`config.mk`:
```
export PLATFORM = ihp-sg13g2
export DESIGN_NAME = seq_detect_sched
export DESIGN_NICKNAME = d
export VERILOG_FILES = /design/src/rtl/seq_detect_sched.sv
export SDC_FILE = /design/constraint.sdc
export NUM_CORES = 1
export LEC_CHECK = 0
export BUFFER_PORTS_ARGS = -buffer_cell sg13g2_buf_2
export CAP_MARGIN = 0
export CORE_MARGIN = 20
export CORE_UTILIZATION = 27
export CTS_CLUSTER_SIZE = 7
export DETAILED_ROUTE_END_ITERATION = 6
export GPL_TIMING_DRIVEN = 0
export MAX_ROUTING_LAYER = Metal4
export SYNTH_ARGS = -nofsm -noshare
export SYNTH_HDL_FRONTEND = slang
export SYNTH_SLANG_ARGS = --single-unit
```
`constraint.sdc`:
```
create_clock -name Clk -period 1.7 [get_ports Clk]
set_input_delay 0 -clock Clk [delete_from_list [all_inputs] [get_ports Clk]]
set_output_delay 0 -clock Clk [all_outputs]
set_load 0.03 [all_outputs]
```
`src/rtl/seq_detect_sched.sv`:
```
// seq_detect_sched
//   Two-requester round-robin frame scheduler feeding a serial "00/11"
//   detector. A granted FRAME_W-bit frame is shifted out MSB first on Ser_w;
//   Match flags every bit that equals the previous bit of the same frame, and
//   the number of such bits is reported on Count when the frame completes.
//
// Parameters
//   FRAME_W  bits per frame (2..16)
//
// Ports
//   Clk          clock, rising edge
//   Rst          asynchronous reset, active low
//   Req0/Req1    requester has a frame pending
//   Data0/Data1  requester frame, captured at the grant edge
//   Gnt0/Gnt1    one-cycle grant pulse (combinational, IDLE only)
//   Busy         frame in progress (SHIFT or DONE)
//   Ser_w        serial bit presented to the detector
//   Match        current bit equals previous bit of this frame
//   Done         one-cycle frame-complete pulse
//   Count        Match count of the last completed frame
//   Src          requester owning the current or last frame
module seq_detect_sched #(
    parameter int FRAME_W = 8
) (
    input  logic               Clk,
    input  logic               Rst,
    input  logic               Req0,
    input  logic [FRAME_W-1:0] Data0,
    input  logic               Req1,
    input  logic [FRAME_W-1:0] Data1,
    output logic               Gnt0,
    output logic               Gnt1,
    output logic               Busy,
    output logic               Ser_w,
    output logic               Match,
    output logic               Done,
    output logic [3:0]         Count,
    output logic               Src
);

    localparam int IDX_W = (FRAME_W > 1) ? $clog2(FRAME_W) : 1;
    localparam logic [IDX_W-1:0] LAST_IDX = IDX_W'(FRAME_W - 1);

    typedef enum logic [1:0] {
        IDLE  = 2'd0,
        SHIFT = 2'd1,
        DONE  = 2'd2
    } state_t;

    state_t             state_q, state_d;
    logic [FRAME_W-1:0] shreg_q;
    logic [IDX_W-1:0]   idx_q;
    logic               prev_q;
    logic               last_gnt_q;   // 1: requester 1 was granted last
    logic               grant_any;
    logic               grant_sel;    // 1: requester 1 wins this grant

    always_comb begin
        state_d   = state_q;
        Gnt0      = 1'b0;
        Gnt1      = 1'b0;
        Busy      = 1'b0;
        Ser_w     = 1'b0;
        Match     = 1'b0;
        Done      = 1'b0;
        grant_any = 1'b0;
        grant_sel = 1'b0;
        unique case (state_q)
            IDLE: begin
                // Rst gating keeps the grants low while reset is held,
                // since they are otherwise a direct function of Req.
                if (Rst && (Req0 || Req1)) begin
                    grant_any = 1'b1;
                    grant_sel = Req1 && (!Req0 || !last_gnt_q);
                    Gnt0      = !grant_sel;
                    Gnt1      = grant_sel;
                    state_d   = SHIFT;
                end
            end
            SHIFT: begin
                Busy  = 1'b1;
                Ser_w = shreg_q[FRAME_W-1];
                Match = (idx_q != '0) && (Ser_w == prev_q);
                if (idx_q == LAST_IDX) begin
                    state_d = DONE;
                end
            end
            DONE: begin
                Busy    = 1'b1;
                Done    = 1'b1;
                state_d = IDLE;
            end
            default: begin
                state_d = IDLE;
            end
        endcase
    end

    always_ff @(posedge Clk or negedge Rst) begin
        if (!Rst) begin
            state_q    <= IDLE;
            shreg_q    <= '0;
            idx_q      <= '0;
            prev_q     <= 1'b0;
            Count      <= '0;
            Src        <= 1'b0;
            last_gnt_q <= 1'b1;
        end else begin
            state_q <= state_d;
            if (grant_any) begin
                shreg_q    <= grant_sel ? Data1 : Data0;
                Src        <= grant_sel;
                last_gnt_q <= grant_sel;
                idx_q      <= '0;
                Count      <= '0;
                prev_q     <= 1'b0;
            end else if (state_q == SHIFT) begin
                shreg_q <= {shreg_q[FRAME_W-2:0], 1'b0};
                idx_q   <= idx_q + 1'b1;
                prev_q  <= Ser_w;
                if (Match) begin
                    Count <= Count + 4'd1;
                end
            end
        end
    end

endmodule

```
# == After elaboration in Yosys (flattened, before gate mapping) ==
# Index checks and enable logic that the tools add are counted.
# op_classes
n_addsub,2
n_eq_ne,6
muxes,23
n_reduce_logical,15
# op_table
operator,count
two-way mux 8 bit,3
two-way mux 1 bit,12
two-way mux 4 bit,3
two-way mux 3 bit,2
adder 4 x 1 -> 4 bit (second input constant),1
two-way mux 2 bit,2
!= test 2 bit (second input constant),2
case mux 2 bit (2 select lines),1
AND reduction 2 bit,2
nonzero test 2 bit,2
adder 3 x 1 -> 3 bit (second input constant),1
equality test 3 bit (second input constant),1
logical AND 1 bit,3
zero test 1 bit,3
nonzero test 3 bit,1
equality test 2 x 1 -> 1 bit (second input constant),1
equality test 2 bit (second input constant),1
zero test 2 bit,1
logical OR 1 bit,2
OR reduction 2 bit,1
equality test 1 bit,1
# word_totals
register_bits,20
word_cells,53

# == Depth between registers and ports, before layout ==
# Gate-level depths: netlist (run 1).
# logic_depth
word_depth,7
depth_mapped,6
ltp_nobuf,4

# == Worst setup path after synthesis (run 1) ==
# Ideal clock, no wire load.
# synth_timing
path_type,register -> register
startpoint,register state_q[0]
endpoint,register shreg_q[4]
arrival_ps,1071
n_path_buf,0
setup_ps,119
stages_incl_launch_ff,5
path_slack_ps,510
period_less_slack_ps,1190
cell_sequence,dfrbpq_1 -> nand2b_2 -> nor4_2 -> a221oi_1 -> a21o_1
# synth_via
elab_chain_cells,4
word_cells_on_any_way,7
cone_classes,1 x eq/ne; 4 x mux; 2 x reduce/logical
# synth_rtl
item,line,rtl
start: declaration,50,"state_t state_q, state_d;"
start signal: assignment,109,state_q <= state_d;
zero test 2 bit,--,
two-way mux 1 bit,--,
via Gnt1,32,"output logic Gnt1,"
two-way mux 8 bit,111,shreg_q <= grant_sel ? Data1 : Data0;
two-way mux 8 bit,110,if (grant_any) begin
end signal: assignment,111,
end signal: assignment,118,"shreg_q <= {shreg_q[FRAME_W-2:0], 1'b0};"
end: declaration,51,logic [FRAME_W-1:0] shreg_q;
# The timed path passes the listed nets, and every way through them passes these cells.
# A chain may end at the register's enable or synchronous reset.

# == Worst setup path after layout (run 1) ==
# layout_timing
startpoint,input port Rst
endpoint,output port Gnt0
# layout_via
elab_chain_cells,3
# layout_rtl
item,line,rtl
start: declaration,26,"input logic Rst,"
logical AND 1 bit,72,if (Rst && (Req0 || Req1)) begin
two-way mux 1 bit,72,
two-way mux 1 bit,68,unique case (state_q)
end: declaration,31,"output logic Gnt0,"
# No other way between the ends.

==> results.py, run 1 <==
metrics = {
    "pwr": {
        "finalPower_uw": 1905,
        "power_density_nw_per_um2": 814.0,
        "ir_worst_vdd_mv": 7.295,
        "p_leak_uw": 0.2774,
    },
    "place": {
        "dp_hpwl_mm": 3.211,
        "placed_cell_area_um2": 2252,
        "routabilityCongestion": 0.6036,
        "placedCellCount": 159,
        "io_buffers": 30,
        "post-place-ws_ns": 0.2972,
    },
    "timing": {
        "fmax_ghz": 0.8379,
        "rsz0062_at_grt": "false",
        "fin_setup_tns_ns": 0,
        "drv_fanout": 0,
        "slew_violations": 0,
        "max_slew_margin": 0.9076,
        "finalWorstSetupSlack_ns": 0.5066,
        "tightest_slew_ns": 0.2317,
        "finalCritPeriodShare": 0.7020,
        "timing.final.hold_violations": 0,
        "setup_viol": 0,
        "clock_skew_ns": 0.004804,
        "period_needed_ns": 1.193,
    },
    "setup_path": {
        "cp_max_fo": 8,
        "path_cells": "buf_2, buf_1, buf_1, nand2b_2, nor4_2, buf_1, buf_2",
        "end_kind": "output port",
        "crit_buf_inv": 5,
        "crit_top_cell": "buf_1",
        "crit_arrival_ns": 1.19,
        "slowest_stage": "buf_1",
        "crit_cells": 7,
        "cpPeakStageDelay_ns": 0.24,
        "cp.required_ns": 1.70,
        "start_kind": "primary input",
        "crit_type": "primary input to output port",
        "crit_family": "buffers and inverters",
        "regToRegSetupSlack_ns": 0.56,
        "reg2reg_depth": 5,
    },
    "clock_network": {
        "clk_pin_slew_ns": 0.04,
        "cts-root-buf": "buf_4",
        "clock_path_buffers": 2,
        "cts_setup_buffers": 0,
        "clock-sinks": 20,
        "h-tree-depth": 2,
        "cts_tree": "built",
        "cts_buffers": 5,
        "clk_latency_ns": 0.19,
    },
    "finish": {
        "multiInputGateArea_um2": 823.7,
        "finish.instance_area_um2": 2341,
        "seqCellArea_um2": 979.8,
        "final_cell_mix": "30 x buf_2, 20 x dfrbpq_1, 15 x inv_1, 13 x buf_1, 12 x a21oi_1",
        "area_growth_pct": 22.28,
        "fin_nets": 187,
        "drive_gt1_frac": 0.2303,
        "final_common_cell": "buf_2",
        "n_antenna_cell": 0,
        "nFillCells": 451,
        "instances_no_fill": 165,
    },
    "synthesis": {
        "netlist_instances": 120,
        "synth.avg_cell_area_um2": 15.95,
        "ys_ff_latch": 20,
        "synth_top_cell_by_area": "dfrbpq_1",
        "synth_top_area_frac": 0.5120,
        "ys_seq_area_frac": 0.5120,
        "synth_nets": 140,
        "synth.distinct_cells": 24,
        "yosysWarnings": 1,
        "synthTopCellsByArea": "dfrbpq_1 51%, a22oi_1 6.2%, a21oi_1 5.7%",
        "synthesis.area_um2": 1914,
    },
    "grt": {
        "busiest_layer": "Metal2",
        "grt_pass1_vias": 1040,
        "grt_first_pass_wirelength_mm": 6.573,
        "use_metal4": 0,
        "grt-ovfl-total": 0,
        "grt_max_degree": 9,
        "grt_util_metal3": 0.06260,
        "grt_use_metal2": 0.09770,
        "grtUsageTotal": 0.05433,
        "antenna_found_initial": 0,
    },
    "detailed_routing": {
        "routed-wl-metal4_um": 17,
        "metal2_length_mm": 2.163,
        "viasPerCell": 5.745,
        "metal3_wirelength_mm": 1.902,
        "postRouteWirelength_mm": 4.083,
        "via_count": 948,
        "wl_per_cell_um": 24.75,
        "drt-initial-drc-count": 73,
        "dr.pass1.iters": 4,
        "drc": 0,
        "postRouteAntennaNets": 0,
    },
    "die": {
        "tapCellCount": 0,
        "dieArea_um2": 15430,
        "ioPinCount": 31,
        "die_h_um": 124.2,
        "core-area_um2": 6668,
        "start_util": 0.2871,
        "chipWidth_um": 124.2,
        "num_rows": 21,
    },
    "flow_run": {
        "drv_cap": 0,
    },
    "min_path": {
        "holdPathStages": 3,
        "hold_path.class": "primary input to flop",
    },
    "run_status": {
        "status": "finished clean",
    },
}
==> metal layers <==
metal,part of all wire,vias up
Metal5,0,-
Metal3,0.47,6
Metal1,-,520
Metal4,0.0042,0
Metal2,0.53,422
==> metrics by stage <==
step	hold slack, ns	util
CTS	0.003743	0.3486
detailed placement	0.2053	0.3377
finish	0.01315	0.3510
global placement	0.2101	0.3279
global route	0.003240	0.3510
floorplan	0.09701	-
==> final timing paths <==
| path | to | start |
|---|---|---|
| max in group asynchronous | shreg_q[2] | Rst |
| hold / removal | shreg_q[1] | Data0[1] |
| min in group asynchronous | prev_q | Rst |
| setup reg to reg | shreg_q[4] | state_q[0] |
| setup / recovery | Gnt0 | Rst |
| hold reg to reg | Src | Src |
==> repair_timing <==
item,CTS,global route
endpoints found under the hold margin,0,1
resized for setup,0,0
hold buffers,0,1
==> report_power, final <==
group | switching [uW] | internal (uW)
Clock | 104 | 108
Combinational | 387 | 293
Sequential | 85.2 | 927
Total | 576 | 1330
==> cell usage after synthesis, drive strengths merged <==
library cell,number
nand2,8
a221oi,2
nor3,1
o21ai,7
nor2,6
nand3b,1
nor4,3
a21oi,12
a21o,4
nand3,2
a22oi,11
and3,1
nand2b,7
inv,15
or2,2
nor2b,3
dfrbpq,20
or3,2
xnor2,2
xor2,2
buf,4
and2,5
==> state kept, by name, summed over array words and instances (netlist names) <==
register,count
shreg_q,8
idx_q,3
prev_q,1
last_gnt_q,1
state_q,2
Src,1
Count,4
==> tightest hold or removal path, stage by stage <==
cell     delay, ns
buf_2         0.06
a22oi_1       0.06
a22oi_1       0.05
==> cells by family after synthesis <==
logic type / after synthesis / synth area share
DFF: 20 / 0.5120
and+or+nand+nor: 41 / 0.2057
AOI/OAI and AO/OA: 36 / 0.1941
xor gates and xnor gates: 4 / 0.03034
buffers and inverters: 19 / 0.05783
==> cell type report <==
cell class              count  area share
plain buffers               4     0.01240
clock buffers               5     0.03101
inverters                  15     0.03488
multi-input cells          81      0.3519
flip-flops and latches     20      0.4186
repair buffers             40      0.1512
No activity file was read; power rests on OpenSTA's default activity.
==> run 2: changes to the inputs <==
==> constraint.sdc (replaced) <==
create_clock -name Clk -period 1.24 [get_ports Clk]
set_input_delay 0 -clock Clk [delete_from_list [all_inputs] [get_ports Clk]]
set_output_delay 0 -clock Clk [all_outputs]
set_load 0.03 [all_outputs]
==> run 2 against run 1 <==
Compared with the run above:
- critical path type is now flop to flop
- die area unchanged
- total power is 38% higher
- cell count stayed put
- clock power rose by 38%
- non-clock buffer count did not move
- first-iteration DRC count shrank 38%
- sequential power up 38%
- critical path depth fell by 2
- final area grew 0.54%
==> results.py, run 2 (same netlist as run 1, synthesis figures left out) <==
metrics = {
    "timing": {
        "timing.final.hold_violations": 0,
        "drv_fanout": 0,
        "period_needed_ns": 1.139,
        "clock_skew_ns": 0.004969,
        "rsz0062_at_grt": "false",
        "fmax_ghz": 0.8777,
        "slew_violations": 0,
        "setup_viol": 0,
        "fin_setup_tns_ns": 0,
        "max_slew_margin": 0.9085,
        "finalCritPeriodShare": 0.9189,
        "tightest_slew_ns": 0.2295,
        "finalWorstSetupSlack_ns": 0.1006,
    },
    "detailed_routing": {
        "postRouteWirelength_mm": 4.095,
        "highest_layer": "Metal4",
        "dr.pass1.iters": 4,
        "routed-wl-metal4_um": 34,
        "via_count": 954,
        "metal3_wirelength_mm": 1.929,
        "postRouteAntennaNets": 0,
        "viasPerCell": 5.782,
        "drc": 0,
        "wl_per_cell_um": 24.82,
        "drt-initial-drc-count": 45,
        "metal2_length_mm": 2.132,
    },
    "finish": {
        "nFillCells": 455,
        "n_antenna_cell": 0,
        "top_register": "shreg_q",
        "fin_util": 0.3529,
        "multiInputGateArea_um2": 831.0,
        "final_cell_mix": "33 x buf_2, 20 x dfrbpq_1, 15 x inv_1, 12 x a21oi_1, 11 x a22oi_1",
        "finish.instance_area_um2": 2353,
        "largestRegisters": "shreg_q (8), Count (4), idx_q (3)",
        "largest_reg_flops": 8,
        "drive_gt1_frac": 0.2606,
        "seqCellArea_um2": 979.8,
        "final_common_cell": "buf_2",
        "fin_nets": 187,
        "area_growth_pct": 22.94,
    },
    "setup_path": {
        "cp.required_ns": 1.32,
        "crit_start": "state_q[0]",
        "crit_family": "simple AND/OR/NAND/NOR gates",
        "crit_type": "flop to flop",
        "start_kind": "flop",
        "regToRegSetupSlack_ns": 0.10,
        "r2r-end": "shreg_q[4]",
        "cp_max_fo": 8,
        "r2r_start": "state_q[0]",
        "crit_arrival_ns": 1.22,
        "end_kind": "flop",
        "reg2reg_depth": 5,
        "path_cells": "nand2b_2, nor4_2, buf_1, a221oi_1, a21o_1",
        "slowest_stage": "buf_1",
        "crit_buf_inv": 1,
        "cpPeakStageDelay_ns": 0.23,
    },
    "grt": {
        "grt-ovfl-total": 0,
        "grt_pass1_vias": 1040,
        "grt_first_pass_wirelength_mm": 6.573,
        "antenna_found_initial": 0,
        "grtUsageTotal": 0.05433,
        "grt_max_degree": 9,
    },
    "place": {
        "post-place-ws_ns": -0.1628,
        "routabilityCongestion": 0.6036,
        "dp_hpwl_mm": 3.211,
        "placed_cell_area_um2": 2252,
        "io_buffers": 30,
    },
    "clock_network": {
        "cts_tree": "built",
        "cts_buffers": 5,
        "h-tree-depth": 2,
        "clk_latency_ns": 0.19,
        "clk_pin_slew_ns": 0.04,
        "clock_path_buffers": 2,
        "cts-root-buf": "buf_4",
        "clock-sinks": 20,
    },
    "flow_run": {
        "drv_cap": 0,
    },
    "min_path": {
        "holdPathEnd": "shreg_q[1]",
        "holdPathStages": 3,
        "worstHoldStart": "Data0[1]",
        "hold_path.class": "primary input to flop",
    },
    "die": {
        "chipWidth_um": 124.2,
        "core-area_um2": 6668,
        "ioPinCount": 31,
        "dieArea_um2": 15430,
        "die_h_um": 124.2,
        "start_util": 0.2871,
        "tapCellCount": 0,
        "num_rows": 21,
    },
    "pwr": {
        "power_density_nw_per_um2": 1114,
        "p_leak_uw": 0.2758,
        "finalPower_uw": 2622,
        "ir_worst_vdd_mv": 4.741,
    },
    "run_status": {
        "status": "finished clean",
    },
}
[run 2: worst reg2reg max path, stage delays in order (launching register included)]
cell      delay, ns
dfrbpq_1       0.19
nand2b_2       0.14
nor4_2         0.21
buf_1          0.23
a221oi_1       0.13
a21o_1         0.13
[run 2: final cells by class]
type | instances | share of cell area
clock buffer | 5 | 0.03084
sequential | 20 | 0.4163
inverter | 15 | 0.03470
buffer | 4 | 0.01234
timing repair buffer | 40 | 0.1527
multi-input combinational | 81 | 0.3531
[run 2: through the flow]
stage	hold WS, ns	std cells
global placement	0.2101	150
global route	0.002890	165
floorplan	0.09701	120
CTS	0.003743	164
finish	0.01120	165
detailed placement	0.2053	159
[run 2: how the worst max path moves through the flow]
stage / end / slack (ns) / cells past startpoint
floorplan: shreg_q[4] / 0.05 / 4
global placement: shreg_q[6] / -0.1 / 5
detailed placement: shreg_q[6] / -0.16 / 8
CTS: Gnt0 / 0.02 / 7
global route: shreg_q[6] / 0.006 / 5
finish: shreg_q[4] / 0.10 / 5
[run 2: layer usage]
layer   up-vias  GRT usage
Metal5        -          -
Metal4        0          0
Metal1      520          -
Metal2      427    0.09770
Metal3        7    0.06260
[run 2: power breakdown]
group / internal (uW) / switching [uW]
logic: 410 / 531
registers: 1270 / 116
clock network: 148 / 144
[run 2: what timing repair did]
action | 4_1_cts | 5_1_grt
setup buffers | 0 | 0
endpoints found under the setup margin | 0 | 8
hold buffers | 0 | 1
hold endpoints to repair | 0 | 1
gates resized for setup | 0 | 5
==> run 3: changes to the inputs <==
--- a/config.mk
+++ b/config.mk
@@ -8,11 +8,12 @@
 export BUFFER_PORTS_ARGS = -buffer_cell sg13g2_buf_2
 export CAP_MARGIN = 0
 export CORE_MARGIN = 20
-export CORE_UTILIZATION = 27
+export CORE_UTILIZATION = 45
 export CTS_CLUSTER_SIZE = 7
 export DETAILED_ROUTE_END_ITERATION = 6
 export GPL_TIMING_DRIVEN = 0
 export MAX_ROUTING_LAYER = Metal4
+export PLACE_DENSITY = 0.7
 export SYNTH_ARGS = -nofsm -noshare
 export SYNTH_HDL_FRONTEND = slang
 export SYNTH_SLANG_ARGS = --single-unit
==> run 3 against run 2 <==
Compared with the run above:
- largest power group unchanged
- critical path depth is 3 higher
- largest cell class unchanged
- utilization is 24 points higher
- final area is 0.62% lower
- non-clock buffer count is 1 higher
- cell count is 0.61% higher
- fmax is 1.6% higher
- routed wire length is 0.54% lower
- highest routed layer unchanged
- global-route usage is 2.3 points higher
==> results.py, run 3 (same netlist as run 1, synthesis figures left out) <==
metrics = {
    "run_status": {
        "status": "finished clean",
    },
    "finish": {
        "drive_gt1_frac": 0.2590,
        "top_register": "shreg_q",
        "seqCellArea_um2": 979.8,
        "fin_nets": 188,
        "area_growth_pct": 22.18,
        "instances_no_fill": 166,
        "final_cell_mix": "40 x buf_2, 20 x dfrbpq_1, 15 x inv_1, 12 x a21oi_1, 11 x a22oi_1",
        "largestRegisters": "shreg_q (8), Count (4), idx_q (3)",
        "largest_reg_flops": 8,
        "nFillCells": 226,
        "fin_util": 0.5968,
        "final_common_cell": "buf_2",
        "multiInputGateArea_um2": 823.7,
        "n_antenna_cell": 0,
    },
    "setup_path": {
        "crit_start": "state_q[0]",
        "r2r-end": "shreg_q[4]",
        "cp_max_fo": 8,
        "reg2reg_depth": 8,
        "endpoint": "shreg_q[4]",
        "crit_arrival_ns": 1.21,
        "regToRegSetupSlack_ns": 0.12,
        "cp.required_ns": 1.33,
        "crit_type": "flop to flop",
        "end_kind": "flop",
        "r2r_start": "state_q[0]",
        "start_kind": "flop",
    },
    "grt": {
        "antenna_found_initial": 0,
        "grt_max_degree": 9,
        "grt_pass1_vias": 1031,
        "grt-ovfl-total": 0,
        "grtUsageTotal": 0.07767,
        "grt_first_pass_wirelength_mm": 6.516,
    },
    "pwr": {
        "switching_share": 0.3122,
        "ir_worst_vdd_mv": 8.961,
        "power.share.combinational": 0.374,
        "clock_power_share": 0.084,
        "seqPwrFrac": 0.542,
        "p_leak_uw": 0.1085,
        "switchingPower_uw": 798.8,
        "p_int_uw": 1760,
        "power_density_nw_per_um2": 1094,
    },
    "place": {
        "io_buffers": 30,
        "placedCellCount": 159,
        "dp_hpwl_mm": 3.198,
        "routabilityCongestion": 0.6781,
    },
    "clock_network": {
        "clk_latency_ns": 0.20,
        "clock-sinks": 20,
        "cts_buffers": 5,
        "cts_tree": "built",
        "h-tree-depth": 2,
        "clock_path_buffers": 2,
        "cts_setup_buffers": 0,
        "clk_pin_slew_ns": 0.06,
        "cts-root-buf": "buf_2",
    },
    "timing": {
        "fin_setup_tns_ns": 0,
        "finalCritPeriodShare": 0.9045,
        "fmax_ghz": 0.8916,
        "clock_skew_ns": 0.009780,
        "tightest_slew_ns": 0.2422,
        "timing.final.hold_violations": 0,
        "slew_violations": 0,
        "period_needed_ns": 1.122,
        "drv_fanout": 0,
        "max_slew_margin": 0.9034,
        "setup_viol": 0,
        "rsz0062_at_grt": "false",
        "holdWs_ns": 0.01129,
    },
    "die": {
        "start_util": 0.4884,
        "chipWidth_um": 105.2,
        "ioPinCount": 31,
        "num_rows": 16,
        "tapCellCount": 0,
        "die_h_um": 105.2,
        "dieArea_um2": 11070,
        "core-area_um2": 3919,
    },
    "detailed_routing": {
        "dr.pass1.iters": 4,
        "postRouteAntennaNets": 0,
        "drt-initial-drc-count": 31,
        "via_count": 971,
        "drc": 0,
        "wl_per_cell_um": 24.54,
        "postRouteWirelength_mm": 4.073,
        "viasPerCell": 5.849,
    },
    "min_path": {
        "hold_path.class": "primary input to flop",
    },
    "flow_run": {
        "drv_cap": 0,
    },
}
==> run 3: changes by cell type in the layout (fill, tap and decap cells not counted) <==
cell,previous run,this run
nor2b_1,1,3
buf_4,5,0
buf_2,33,40
buf_1,10,8
dlygate4sd3_1,1,2
nor2b_2,2,0
==> run 3: per-layer routing <==
| layer | track usage | part of all wire | wire (um) |
|---|---|---|---|
| Metal2 | 0.1410 | 0.53 | 2168 |
| Metal5 | - | 0 | 0 |
| Metal4 | 0 | 0.017 | 68 |
| Metal3 | 0.08831 | 0.45 | 1836 |
==> run 3: final cells by class <==
class                           count  area share
Buffer                              4     0.01241
Clock buffer                        5     0.01939
Inverter                           15     0.03491
Multi-Input combinational cell     81      0.3522
Sequential cell                    20      0.4189
Timing Repair Buffer               41      0.1621
==> run 3: per-stage QoR <==
step / setup WS, ns / cell area, um^2 / total power, uW
final: 0.1184 / 2339 / 2559
after global routing: 0.02075 / 2339 / 2718
after global placement: -0.01782 / 2186 / 2284
after floorplan: 0.04958 / 1914 / 2046
after detailed placement: -0.1231 / 2252 / 2350
after CTS: 0.009501 / 2330 / 2568
==> run 3: repair_timing <==
action                                 CTS  global route
hold buffers                             2             0
endpoints found under the hold margin    2             0
gates resized for setup                  0             5
setup endpoints to repair                0             8
==> run 3: critical path: stages (launching register included) <==
cell	delay, ns
dfrbpq_1	0.21
buf_1	0.10
buf_2	0.14
inv_1	0.06
a21o_1	0.11
buf_1	0.08
buf_2	0.12
and2_1	0.10
a21o_1	0.10
==> run 3: power groups by stage <==
| stage | Clock [uW] | Combinational (uW) | Sequential (uW) |
|---|---|---|---|
| global route | 242 | 1070 | 1410 |
| detailed placement | 0 | 947 | 1400 |
| global placement | 0 | 895 | 1390 |
| floorplan | 0 | 619 | 1430 |
| finish | 215 | 957 | 1390 |
| CTS | 222 | 959 | 1390 |
==> run 3: worst min-delay path by stage <==
stage / start / end / slack (ns) / cells after the start
after global routing: Data0[2] / shreg_q[2] / 0.005 / 3
after floorplan: Rst / Count[0] / 0.1 / 0
after CTS: Data0[2] / shreg_q[2] / 0.009 / 3
final: Data0[1] / shreg_q[1] / 0.01 / 3
after global placement: Data0[0] / shreg_q[0] / 0.20 / 3
after detailed placement: Data0[0] / shreg_q[0] / 0.21 / 3
